`config.mk`:
```
export PLATFORM = asap7
export DESIGN_NAME = rover_sequencer
export DESIGN_NICKNAME = d
export VERILOG_FILES = /design/src/rtl/rover_pkg.sv /design/src/rtl/seq_timer.sv /design/src/rtl/rover_sequencer.sv
export SDC_FILE = /design/constraint.sdc
export NUM_CORES = 1
export LEC_CHECK = 0
export BUFFER_PORTS_ARGS = -buffer_cell BUFx2_ASAP7_75t_R
export CAP_MARGIN = 20
export CORE_MARGIN = 2
export CORE_UTILIZATION = 55
export CORNER = TC
export DETAILED_ROUTE_END_ITERATION = 12
export PLACE_DENSITY = 0.76
export SKIP_CTS_REPAIR_TIMING = 1
export SYNTH_ARGS = -nofsm -noshare
export SYNTH_HDL_FRONTEND = slang
export SYNTH_SLANG_ARGS = --single-unit
export TNS_END_PERCENT = 30
```
`constraint.sdc`:
```
# times in ps, capacitances in fF
create_clock -name clock -period 930 [get_ports clock]
set_input_delay 93 -clock clock [delete_from_list [all_inputs] [get_ports clock]]
set_output_delay 93 -clock clock [all_outputs]
set_load 10 [all_outputs]
```
`src/rtl/rover_pkg.sv`:
```
// Shared types and constants for the rover mission sequencer.
package rover_pkg;

    typedef enum logic [2:0] {
        ST_IDLE   = 3'd0,
        ST_FOLLOW = 3'd1,
        ST_BRAKE  = 3'd2,
        ST_SWEEP  = 3'd3,
        ST_LOCK   = 3'd4,
        ST_RESUME = 3'd5
    } seq_state_t;

    localparam logic [1:0] FREQ_NONE      = 2'd0;
    localparam logic [7:0] CENTER_POS_DEF = 8'd128;

    // First nonzero channel wins, F over S over G.
    function automatic logic [1:0] pick_freq(input logic [1:0] f,
                                             input logic [1:0] s,
                                             input logic [1:0] g);
        if (f != FREQ_NONE) return f;
        if (s != FREQ_NONE) return s;
        return g;
    endfunction

endpackage

```
`src/rtl/seq_timer.sv`:
```
// Loadable down-counter; done pulses for one cycle when a loaded count expires.
module seq_timer #(
    parameter int W = 8
) (
    input  logic         clock,
    input  logic         reset,
    input  logic         load,
    input  logic [W-1:0] load_val,
    output logic         done
);

    logic [W-1:0] cnt_q, cnt_d;
    logic         active_q, active_d;

    assign done = active_q && (cnt_q == '0);

    always_comb begin
        cnt_d    = cnt_q;
        active_d = active_q;
        if (load) begin
            cnt_d    = load_val;
            active_d = 1'b1;
        end else if (done) begin
            active_d = 1'b0;
        end else if (active_q) begin
            cnt_d = cnt_q - W'(1);
        end
    end

    always_ff @(posedge clock) begin
        if (!reset) begin
            cnt_q    <= '0;
            active_q <= 1'b0;
        end else begin
            cnt_q    <= cnt_d;
            active_q <= active_d;
        end
    end

endmodule

```
`src/rtl/rover_sequencer.sv`:
```
// Mission sequencer: follow path, brake at stations, sweep servo for a beacon, dwell, resume.
// Define ROVER_SEQ_DEBOUNCE_EN to require the same code on two consecutive step ticks before locking.
//
// state  | meaning
// IDLE   | waiting for start, motors off
// FOLLOW | path following, motors on
// BRAKE  | motors off, settling before sweep
// SWEEP  | stepping servo, sampling frequency channels each tick
// LOCK   | servo held on detected target for the dwell period
// RESUME | one cycle: recentre servo, count station
module rover_sequencer
    import rover_pkg::*;
#(
    parameter int         SETTLE_CYCLES = 5_000_000,
    parameter int         STEP_CYCLES   = 1_000_000,
    parameter int         SWEEP_STEP    = 8,
    parameter int         DWELL_CYCLES  = 100_000_000,
    parameter int         MAX_SWEEPS    = 2,
    parameter logic [7:0] CENTER_POS    = CENTER_POS_DEF
) (
    input  logic       clock,
    input  logic       reset,
    input  logic       start,
    input  logic       station_hit,
    input  logic [1:0] Ffreq,
    input  logic [1:0] Sfreq,
    input  logic [1:0] Gfreq,
    output logic       drive_en,
    output logic [7:0] positionServo,
    output logic [1:0] target_code,
    output logic [2:0] seq_state,
    output logic [3:0] station_cnt
);

    localparam int TMR_MAX_A = (SETTLE_CYCLES > STEP_CYCLES) ? SETTLE_CYCLES : STEP_CYCLES;
    localparam int TMR_MAX   = (TMR_MAX_A > DWELL_CYCLES) ? TMR_MAX_A : DWELL_CYCLES;
    localparam int TMR_W     = (TMR_MAX > 1) ? $clog2(TMR_MAX) : 1;
    localparam int SW_W      = (MAX_SWEEPS > 1) ? $clog2(MAX_SWEEPS) : 1;

    localparam logic [TMR_W-1:0] SETTLE_TC = TMR_W'(SETTLE_CYCLES - 1);
    localparam logic [TMR_W-1:0] STEP_TC   = TMR_W'(STEP_CYCLES - 1);
    localparam logic [TMR_W-1:0] DWELL_TC  = TMR_W'(DWELL_CYCLES - 1);
    localparam logic [SW_W-1:0]  SWEEP_TC  = SW_W'(MAX_SWEEPS - 1);
    localparam logic [7:0]       STEP_INC  = 8'(SWEEP_STEP);

    seq_state_t       state_q, state_d;
    logic             drive_q, drive_d;
    logic [7:0]       pos_q, pos_d;
    logic [1:0]       target_q, target_d;
    logic [3:0]       stn_q, stn_d;
    logic [SW_W-1:0]  sweep_q, sweep_d;
`ifdef ROVER_SEQ_DEBOUNCE_EN
    logic [1:0]       cand_q, cand_d;
`endif

    logic             tmr_load;
    logic [TMR_W-1:0] tmr_val;
    logic             tmr_done;
    logic [1:0]       det;
    logic [8:0]       pos_sum;
    logic             do_lock, do_adv;
    logic [1:0]       lock_code;

    seq_timer #(.W(TMR_W)) u_timer (
        .clock    (clock),
        .reset    (reset),
        .load     (tmr_load),
        .load_val (tmr_val),
        .done     (tmr_done)
    );

    assign det     = pick_freq(Ffreq, Sfreq, Gfreq);
    assign pos_sum = {1'b0, pos_q} + {1'b0, STEP_INC};

    always_comb begin
        state_d   = state_q;
        pos_d     = pos_q;
        target_d  = target_q;
        stn_d     = stn_q;
        sweep_d   = sweep_q;
`ifdef ROVER_SEQ_DEBOUNCE_EN
        cand_d    = cand_q;
`endif
        tmr_load  = 1'b0;
        tmr_val   = STEP_TC;
        do_lock   = 1'b0;
        do_adv    = 1'b0;
        lock_code = FREQ_NONE;

        case (state_q)
            ST_IDLE: begin
                if (start) state_d = ST_FOLLOW;
            end
            ST_FOLLOW: begin
                if (station_hit) begin
                    state_d  = ST_BRAKE;
                    tmr_load = 1'b1;
                    tmr_val  = SETTLE_TC;
                end
            end
            ST_BRAKE: begin
                if (tmr_done) begin
                    state_d  = ST_SWEEP;
                    pos_d    = '0;
                    sweep_d  = '0;
`ifdef ROVER_SEQ_DEBOUNCE_EN
                    cand_d   = FREQ_NONE;
`endif
                    tmr_load = 1'b1;
                end
            end
            ST_SWEEP: begin
                if (tmr_done) begin
                    tmr_load = 1'b1;
`ifdef ROVER_SEQ_DEBOUNCE_EN
                    if (cand_q != FREQ_NONE && det == cand_q) begin
                        do_lock   = 1'b1;
                        lock_code = cand_q;
                    end else if (cand_q == FREQ_NONE && det != FREQ_NONE) begin
                        cand_d = det;
                    end else begin
                        cand_d = FREQ_NONE;
                        do_adv = 1'b1;
                    end
`else
                    if (det != FREQ_NONE) begin
                        do_lock   = 1'b1;
                        lock_code = det;
                    end else begin
                        do_adv = 1'b1;
                    end
`endif
                end
            end
            ST_LOCK: begin
                if (tmr_done) state_d = ST_RESUME;
            end
            ST_RESUME: begin
                state_d = ST_FOLLOW;
            end
            default: state_d = ST_IDLE;
        endcase

        if (do_lock) begin
            state_d  = ST_LOCK;
            target_d = lock_code;
            tmr_val  = DWELL_TC;
        end

        // A wrap restarts the sweep at zero; the last allowed wrap abandons the station.
        if (do_adv) begin
            if (pos_sum[8]) begin
                pos_d = '0;
                if (sweep_q == SWEEP_TC) begin
                    state_d  = ST_RESUME;
                    target_d = FREQ_NONE;
                end else begin
                    sweep_d = sweep_q + SW_W'(1);
                end
            end else begin
                pos_d = pos_sum[7:0];
            end
        end

        if (state_d == ST_RESUME) begin
            pos_d = CENTER_POS;
            if (stn_q != 4'd15) stn_d = stn_q + 4'd1;
        end

        drive_d = (state_d == ST_FOLLOW);
    end

    always_ff @(posedge clock) begin
        if (!reset) begin
            state_q  <= ST_IDLE;
            drive_q  <= 1'b0;
            pos_q    <= CENTER_POS;
            target_q <= FREQ_NONE;
            stn_q    <= '0;
            sweep_q  <= '0;
`ifdef ROVER_SEQ_DEBOUNCE_EN
            cand_q   <= FREQ_NONE;
`endif
        end else begin
            state_q  <= state_d;
            drive_q  <= drive_d;
            pos_q    <= pos_d;
            target_q <= target_d;
            stn_q    <= stn_d;
            sweep_q  <= sweep_d;
`ifdef ROVER_SEQ_DEBOUNCE_EN
            cand_q   <= cand_d;
`endif
        end
    end

    assign drive_en      = drive_q;
    assign positionServo = pos_q;
    assign target_code   = target_q;
    assign seq_state     = state_q;
    assign station_cnt   = stn_q;

endmodule
```
==> impl_results.md, run 1 <==
- Final Skew: 6.259 ps
- Most Frequent Cell on Critical Path: AND4x1
- Final Hold Fails: 0
- CP endpoint kind: flop
- Ant diodes: 0
- Die height: 12.58 µm
- Async S/R FF share, synth: 0%
- Initial detailed-routing violation count: 107
- Final setup fails: 0
- Buffers on Ports: 24
- Peak per-stage delay on the critical path: 74 ps
- RD Place Congestion: 0.5842
- Relative slew slack: 60.45%
- Vias in the first global route: 2655
- Skew-Pair Late Insertion Delay: 57 ps
- Final-report max-slew violation count: 0
- Chip Width: 12.58 µm
- Worst endpoint data arrival time: 413 ps
- Die area: 158.4 µm²
- Minimum clock period: 367.7 ps
- M3 wire len: 375 µm
- Mean Syn Cell Area: 0.1243 µm²
- Core area: 71.41 µm²
- Placed insts: 395
- Worst setup SP type: flop
- Max Fclk: 2.720 GHz
- DRC: 0
- CP Max Fanout: 9
- Share of cells above drive strength 1: 32.65%
- Leakage power: 39.47 nW
- Yosys Warn Count: 1
- Fillers: 379
- HP Class: flop to flop
- Status: complete, no violations
- Most used DFF post-synth: DFFHQNx1
- Largest net degree at the start of global routing: 34
- Initial Util: 56.76%
- Slowest-stage cell, CP: DFFHQNx1
- Number of synthesized register bits: 44
- Commonest non-fill, non-tap cell in the layout: DFFHQNx1
- CP cell instances: AND4x1 > AND3x1 > AND4x1 > OR3x1 > AO21x1 > AND3x2
- M4 wire length: 82 µm
- Std-Cell Rows: 31
- Area growth from synthesis to layout: 6.008%
- All-Layer GR Usage: 6.020%
- Remaining Overflow, GRT: 0
- CTS tree: done
- Average vias per placed instance: 7.542
- Setup TNS: 0 ps
- Critical Path RT: 975 ps
- Vias after detailed routing: 3032
- WL M2: 312 µm
- Commonest non-fill, non-tap cells in the layout: DFFHQNx1, INVx1, AND3x1, BUFx2, OA21x2
- First-pass GRT wire length: 1.302 mm
- Cts bufs inserted: 5
- I/O Pins: 28
- Crit path kind: flop to flop
- Detailed Routing Iterations Pass 1: 4
- Netlist Area Pre-Place: 40.53 µm²
- Post-Syn Instances: 326
- RSZ-0062 raised after global routing: false
- Sequential share of the synthesized area: 31.65%
- Distinct cell type count after synthesis: 34
- Clock Path Buffers: 2
- Max Cap Viol: 0
- CTS clk-pin slew, worst paths: 40 ps
- Clock sinks: 44
- Layout Nets: 350
- Htree depth: 2
- Slew @ Worst Pin: 126.6 ps
- Root buffer cell: BUFx2
- Finished Layout Cells: 402
- DR WL/cell: 1.985 µm
- HPWL after DPL: 583.2 µm
- Power Density: 3771 nW/µm²
- ANT nets after route: 0
- Period utilization: 39.53%
- VDD IR max: 0.9058 mV
- Total Wirelength: 798 µm
[cells in the mapped netlist, types with 5 or more instances]
library cell / number / area [µm²]
DFFHQNx1: 44 / 12.83
INVx1: 35 / 1.531
AND3x1: 29 / 2.537
OA21x2: 28 / 2.858
AO21x1: 22 / 1.925
AND2x2: 19 / 1.662
AND4x1: 19 / 1.939
XNOR2x2: 14 / 2.245
NAND2x1: 13 / 1.137
OR3x1: 12 / 1.050
AOI21x1: 11 / 1.283
BUFx2: 10 / 0.7290
AND5x1: 9 / 1.050
OA211x2: 8 / 0.9331
OR4x1: 8 / 0.8165
NAND3x1: 6 / 0.9623
NOR2x1: 6 / 0.5249
BUFx3: 5 / 0.4374
OAI21x1: 5 / 0.5832
[metrics by stage]
step                hold WS (ps)  total power [mW]  cell area, µm²  util, %  setup WS, ps
floorplan                  62.45            0.1350           40.62        -         581.6
global placement           65.44            0.1388           42.46    59.45         575.0
detailed placement         66.24            0.1392           42.46    59.45         568.4
CTS                        65.94            0.1618           42.97    60.17         564.1
global route               68.06            0.1674           42.97    60.17         546.4
finish                     65.73            0.1620           42.97    60.17         562.3
[critical path, delay by kind of cell, from the launching register on]
kind / cells / cell delay (ps)
AOI/OAI and AO/OA: 1 / 30
and+or+nand+nor: 5 / 249
DFF: 1 / 74
[routing by layer]
| layer | global-route usage [%] | vias to the layer above |
|---|---|---|
| M7 | 0 | - |
| M6 | 0 | 0 |
| M5 | 1.583 | 2 |
| M4 | 1.667 | 36 |
| M3 | 11.55 | 224 |
| M2 | 14.39 | 1584 |
| M1 | - | 1186 |
[area by class of cell]
| cell class | count | area (µm²) | area share [%] |
|---|---|---|---|
| Multi-Input combinational cell | 227 | 24.41 | 56.80 |
| Sequential cell | 44 | 12.83 | 29.86 |
| Tap cell | 62 | 1.808 | 4.208 |
| Timing Repair Buffer | 24 | 1.750 | 4.072 |
| Inverter | 35 | 1.531 | 3.563 |
| Clock buffer | 5 | 0.3645 | 0.8483 |
| Clock inverter | 2 | 0.1458 | 0.3393 |
| Tie cell | 3 | 0.1312 | 0.3054 |
[sequential cells by signal, summed over array words and instances, names as in the netlist]
name	cells
sweep_q	1
positionServo	5
drive_en	1
u_timer.cnt_q	27
u_timer.active_q	1
station_cnt	4
target_code	2
seq_state	3
[report_power, final]
part / internal (mW) / switching (mW) / total (mW)
logic: 0.0315 / 0.0365 / 0.0680
registers: 0.0631 / 0.00608 / 0.0692
clock network: 0.00642 / 0.0184 / 0.0248
[path summary, 6_finish.rpt]
path | slack [ps] | startpoint | end | cells after the start
worst max-delay path | 562 | u_timer.cnt_q[0] | u_timer.cnt_q[20] | 6
worst min-delay path | 66 | target_code[0] | target_code[0] | 2
worst max register to register | 562 | u_timer.cnt_q[0] | u_timer.cnt_q[20] | 6
worst min register to register | 66 | target_code[0] | target_code[0] | 2
[logic make-up (layout without fill, tap and decap cells)]
kind of cell | Yosys count | count (layout) | synth area share (%)
XOR/XNOR | 15 | 15 | 5.971
AND/OR/NAND/NOR | 130 | 130 | 32.01
flip-flops | 44 | 44 | 31.65
buffers and inverters | 54 | 66 | 8.022
other | 1 | 3 | 0.1079
AO/OA/AOI/OAI | 82 | 82 | 22.23
No activity file was read; power rests on OpenSTA's default activity.
==> run 2, diff against run 1 <==
--- a/config.mk
+++ b/config.mk
@@ -5,6 +5,7 @@
 export SDC_FILE = /design/constraint.sdc
 export NUM_CORES = 1
 export LEC_CHECK = 0
+export ABC_AREA = 1
 export BUFFER_PORTS_ARGS = -buffer_cell BUFx2_ASAP7_75t_R
 export CAP_MARGIN = 20
 export CORE_MARGIN = 2
==> constraint.sdc (replaced) <==
# times in ps, capacitances in fF
create_clock -name clock -period 340 [get_ports clock]
set_input_delay 34 -clock clock [delete_from_list [all_inputs] [get_ports clock]]
set_output_delay 34 -clock clock [all_outputs]
set_load 10 [all_outputs]
==> run 2 against run 1 <==
  * Via count decreased by 5.6%
  * Critical path depth grew 4
  * Non-clock buffer count increased by 29
  * Cell count increased by 12%
  * Synthesized cell count up 2.5%
  * Routed wire length decreased by 6.3%
==> impl_results.md, run 2 <==
- Status: complete, no violations
- Relative slew slack: 66.46%
- R2r startpoint: u_timer.cnt_q[9]
- RSZ-0062 raised after global routing: true
- Yosys Warn Count: 1
- Top reg by flops: u_timer.cnt_q
- Power Density: 10900 nW/µm²
- First-pass GRT wire length: 1.200 mm
- WHS Path Cells: 2
- Vias in the first global route: 2722
- Largest net degree at the start of global routing: 21
- Final worst slack: 6.526 ps
- Period utilization: 98.08%
- R2R setup slack: 7 ps
- VDD IR max: 3.087 mV
- Total Wirelength: 748 µm
- Std-Cell Rows: 31
- R2r worst-path depth: 10
- Most common cell in the netlist: INVx1
- DRC: 0
- Minimum clock period: 333.5 ps
- Slew @ Worst Pin: 107.3 ps
- Setup TNS: 0 ps
- Setup WS pre-CTS: 0.02529 ps
- Most instantiated cells after synthesis: INVx1, DFFHQNx1, NOR2x1
- HP Class: input pin to flop
- Chip Width: 12.54 µm
- Final setup fails: 0
- HP Start: reset
- WHS Endpoint: seq_state[1]
- Synth top area cells: DFFHQNx1, NOR2x1, AO21x1
- Leakage power: 43.43 nW
- CTS tree: done
- Worst reg2reg path endpoint: u_timer.cnt_q[24]
- CP Max Fanout: 8
- Distinct cell type count after synthesis: 28
- Commonest non-fill, non-tap cells in the layout: INVx1, DFFHQNx1, AO21x1
- Initial Util: 56.52%
- Detailed Routing Iterations Pass 1: 2
- Final Cell Area: 47.08 µm²
- Share of the synthesized area in the top cell type: 31.99%
- Final Hold Fails: 0
- Number of synthesized register bits: 44
- Vias after detailed routing: 2863
- Average vias per placed instance: 6.334
- Commonest non-fill, non-tap cell in the layout: INVx1
- Dpl cell area: 44.91 µm²
- Die area: 157.2 µm²
- Ant diodes: 0
- Final-report max-slew violation count: 0
- DR WL/cell: 1.655 µm
- Mean Syn Cell Area: 0.1201 µm²
- ANT nets after route: 0
- RD Place Congestion: 0.5289
- Area leader, netlist: DFFHQNx1
- Share of cells above drive strength 1: 30.51%
- Area of the multi-input gates: 24.71 µm²
- CP endpoint kind: flop
- Final Skew: 5.382 ps
- Worst endpoint data arrival time: 373 ps
- Htree depth: 2
- Layout Nets: 399
- Max reg flops: 27
- Peak per-stage delay on the critical path: 68 ps
- Worst setup SP type: flop
- Netlist Area Pre-Place: 40.11 µm²
- HPWL after DPL: 569.2 µm
- Critical Path RT: 380 ps
- Fillers: 391
- Sequential share of the synthesized area: 31.99%
- Area growth from synthesis to layout: 17.37%
- Clock Path Buffers: 2
- CTS clk-pin slew, worst paths: 39 ps
- Root buffer cell: BUFx2
- Slowest-stage cell, CP: DFFHQNx1
- Core area: 70.96 µm²
- Cts bufs inserted: 5
- Sequential cell area: 12.83 µm²
- Initial detailed-routing violation count: 58
- Remaining Overflow, GRT: 0
- Max Fclk: 2.999 GHz
- Clock sinks: 44
- I/O Pins: 28
- Crit path kind: flop to flop
- All-Layer GR Usage: 5.839%
- Most Frequent Cell on Critical Path: NOR2x2
- Max Cap Viol: 0
- Skew-Pair Late Insertion Delay: 55 ps
- Async S/R FF share, synth: 0%
- Buffers on Ports: 24
- Most used DFF post-synth: DFFHQNx1
- Post-Syn Instances: 334
- CP cell instances: NAND2x1 > NOR2x1 > NAND2x1 > NOR2x2 > NAND2x2 > NOR2x2 > AO21x2 > NOR2x2 > NOR2x2 > AOI221x1
- Die height: 12.54 µm
==> run 2: area by class of cell <==
| cell class | count | share of cell area (%) |
|---|---|---|
| tie | 3 | 0.2787 |
| timing repair buffer | 53 | 9.662 |
| inverter | 53 | 5.141 |
| multi-input combinational | 229 | 52.49 |
| tap | 62 | 3.840 |
| clock buffer | 8 | 1.332 |
| sequential | 44 | 27.25 |
==> run 2: critical path: cells and delay by family (launching register included) <==
kind | cells | cell delay (ps)
and+or+nand+nor | 8 | 195
DFF | 1 | 68
AOI/OAI and AO/OA | 2 | 53
==> run 2: per-layer routing <==
metal / wire length [µm] / GRT usage [%] / vias up
M3: 390 / 12.52 / 126
M7: 0 / 0 / -
M1: - / - / 1196
M4: 55 / 1.657 / 25
M5: 15 / 1.355 / 0
M6: 0 / 0 / 0
M2: 287 / 12.56 / 1516
==> run 2: through the flow <==
step / instances / hold WS (ps) / power [mW] / utilization (%)
final: 452 / 5.895 / 0.5130 / 66.34
after global routing: 452 / 3.464 / 0.5311 / 66.34
after CTS: 440 / 5.692 / 0.4951 / 64.17
after detailed placement: 432 / 54.42 / 0.4268 / 63.28
after global placement: 432 / 53.47 / 0.4254 / 63.28
after floorplan: 336 / 52.07 / 0.3953 / -
==> run 2: how the worst max path moves through the flow <==
stage	from	to	slack, ps	cells past startpoint
2_1_floorplan	u_timer.cnt_q[4]	u_timer.cnt_q[16]	-4	11
3_3_place_gp	u_timer.cnt_q[18]	u_timer.cnt_q[22]	0.8	10
3_5_place_dp	u_timer.cnt_q[18]	u_timer.cnt_q[22]	0.03	10
4_1_cts	u_timer.cnt_q[18]	u_timer.cnt_q[22]	-4	10
5_1_grt	u_timer.cnt_q[9]	u_timer.cnt_q[24]	-6	10
6_report	u_timer.cnt_q[9]	u_timer.cnt_q[24]	7	10
==> run 2: report_power, final <==
group	internal [mW]	switching (mW)
clock	0.0261	0.0475
combinational	0.106	0.139
sequential	0.180	0.0153
total	0.312	0.201
==> run 2: cell families after synthesis <==
kind of cell	after synthesis	share of synthesized area, %
and+or+nand+nor	124	30.10
AOI/OAI and AO/OA	94	26.28
buffers and inverters	61	7.525
DFF	44	31.99
xor gates and xnor gates	10	3.999
other	1	0.1091
==> run 3, diff against run 2 <==
--- a/config.mk
+++ b/config.mk
@@ -9,10 +9,10 @@
 export BUFFER_PORTS_ARGS = -buffer_cell BUFx2_ASAP7_75t_R
 export CAP_MARGIN = 20
 export CORE_MARGIN = 2
-export CORE_UTILIZATION = 55
+export CORE_UTILIZATION = 43
 export CORNER = TC
 export DETAILED_ROUTE_END_ITERATION = 12
-export PLACE_DENSITY = 0.76
+export SETUP_SLACK_MARGIN = 5.0
 export SKIP_CTS_REPAIR_TIMING = 1
 export SYNTH_ARGS = -nofsm -noshare
 export SYNTH_HDL_FRONTEND = slang
==> run 3 against run 2 <==
  * Clock-buffer cell count stayed put
  * Fmax is 0.60% higher
  * Via count is 3.2% lower
  * Largest cell class unchanged
  * Critical path type unchanged
  * First-iteration DRC count is 45% lower
  * Largest power group unchanged
  * Design area is 0.25% higher
  * Clock skew is 0.27 ps higher
  * Total power is 0.15% lower
==> impl_results.md, run 3 (synthesis results as in run 2) <==
- Sequential cell area: 12.83 µm²
- Worst endpoint data arrival time: 372 ps
- Layer with the highest usage: M2
- Grt M3 use: 10.34%
- Critical Path RT: 380 ps
- Commonest non-fill, non-tap cells in the layout: INVx1, DFFHQNx1, NOR2x1, AO21x1, BUFx2
- CP Launch Point: u_timer.cnt_q[0]
- Clock Path Buffers: 2
- Crit path kind: flop to flop
- HP Start: reset
- Buffers on Ports: 24
- Vias in the first global route: 2604
- Final setup fails: 0
- R2r startpoint: u_timer.cnt_q[0]
- Root buffer cell: BUFx2
- Status: complete, no violations
- Finished Layout Cells: 462
- Layout Nets: 401
- VDD IR max: 2.720 mV
- M2 usage: 11.12%
- R2r worst-path depth: 10
- HP Class: input pin to flop
- Placed insts: 445
- Initial detailed-routing violation count: 32
- Die area: 186.5 µm²
- Ant diodes: 0
- Commonest non-fill, non-tap cell in the layout: INVx1
- Max reg flops: 27
- Fillers: 492
- Finished Core Util: 52.25%
- Remaining Overflow, GRT: 0
- CP endpoint kind: flop
- RSZ-0062 raised after global routing: true
- Share of cells above drive strength 1: 30.36%
- ANT nets after route: 0
- Vias after detailed routing: 2771
- DRC: 0
- Area growth from synthesis to layout: 17.67%
- WHS Path Cells: 2
- RD Place Congestion: 0.5242
- CTS tree: done
- M4 wire length: 30 µm
- Detailed Routing Iterations Pass 1: 3
- Htree depth: 2
- M4 Use GR: 1.443%
- Chip Width: 13.66 µm
- DR WL/cell: 1.658 µm
- Core area: 90.32 µm²
- Final Hold Fails: 0
- Largest net degree at the start of global routing: 17
- CTS clk-pin slew, worst paths: 40 ps
- Skew-Pair Late Insertion Delay: 55 ps
- Area of the multi-input gates: 24.60 µm²
- Max Fclk: 3.017 GHz
- Average vias per placed instance: 5.998
- Power Density: 10850 nW/µm²
- Top reg by flops: u_timer.cnt_q
- Total Wirelength: 766 µm
- Clock sinks: 44
- Worst setup SP type: flop
- HPWL after DPL: 582.2 µm
- WL M2: 331 µm
- Final-report max-slew violation count: 0
- Relative slew slack: 51.23%
- Slew @ Worst Pin: 156.1 ps
- Leakage power: 43.15 nW
- Die height: 13.66 µm
- Final Skew: 5.651 ps
- I/O Pins: 28
- Period utilization: 97.50%
- Max Cap Viol: 0
- Std-Cell Rows: 35
- Initial Util: 44.41%
- Minimum clock period: 331.5 ps
- Cts bufs inserted: 5
- M3 wire len: 381 µm
- First-pass GRT wire length: 1.207 mm
- CP Max Fanout: 15
- All-Layer GR Usage: 5.015%
run 3: final cells by class:
class	instances	share of cell area (%)
inverter	53	5.128
tap	70	4.325
clock buffer	8	1.328
multi-input combinational	229	52.12
sequential	44	27.19
tie	3	0.2780
timing repair buffer	55	9.639
run 3: worst paths after layout:
path	to	slack [ps]
setup / recovery	u_timer.cnt_q[19]	9
hold / removal	u_timer.cnt_q[0]	8
setup reg to reg	u_timer.cnt_q[19]	9
hold reg to reg	station_cnt[3]	53
run 3: routing by layer:
metal | share of wire [%] | vias to the layer above
M4 | 3.9 | 23
M2 | 43 | 1477
M6 | 0 | 0
M7 | 0 | -
M5 | 2.9 | 0
M3 | 50 | 72
M1 | - | 1199
run 3: power breakdown:
| group | internal [mW] | total (mW) | switching, mW |
|---|---|---|---|
| Sequential | 0.180 | 0.194 | 0.0145 |
| Clock | 0.0261 | 0.0739 | 0.0479 |
| Combinational | 0.106 | 0.244 | 0.138 |
run 3: worst max-delay path, stage by stage, from the launching register on:
cell	delay, ps
DFFHQNx1	72
NAND2x2	25
NOR2x2	19
NAND2x2	17
NOR2x2	21
NAND2x2	20
NOR2x1	19
AO21x2	33
BUFx3	36
OR3x1	37
AOI21x1	13
run 3: stage by stage:
stage	setup slack, ps	hold slack [ps]	power (mW)	instance area, µm²	TNS, ps
after global routing	-5.357	3.479	0.5326	47.20	-49.18
final	8.513	7.530	0.5122	47.20	0
after floorplan	-4.223	52.07	0.3953	40.39	-41.66
after global placement	10.97	53.82	0.4283	45.52	0
after detailed placement	8.848	54.06	0.4292	45.52	0
after CTS	1.726	5.706	0.4995	46.15	0
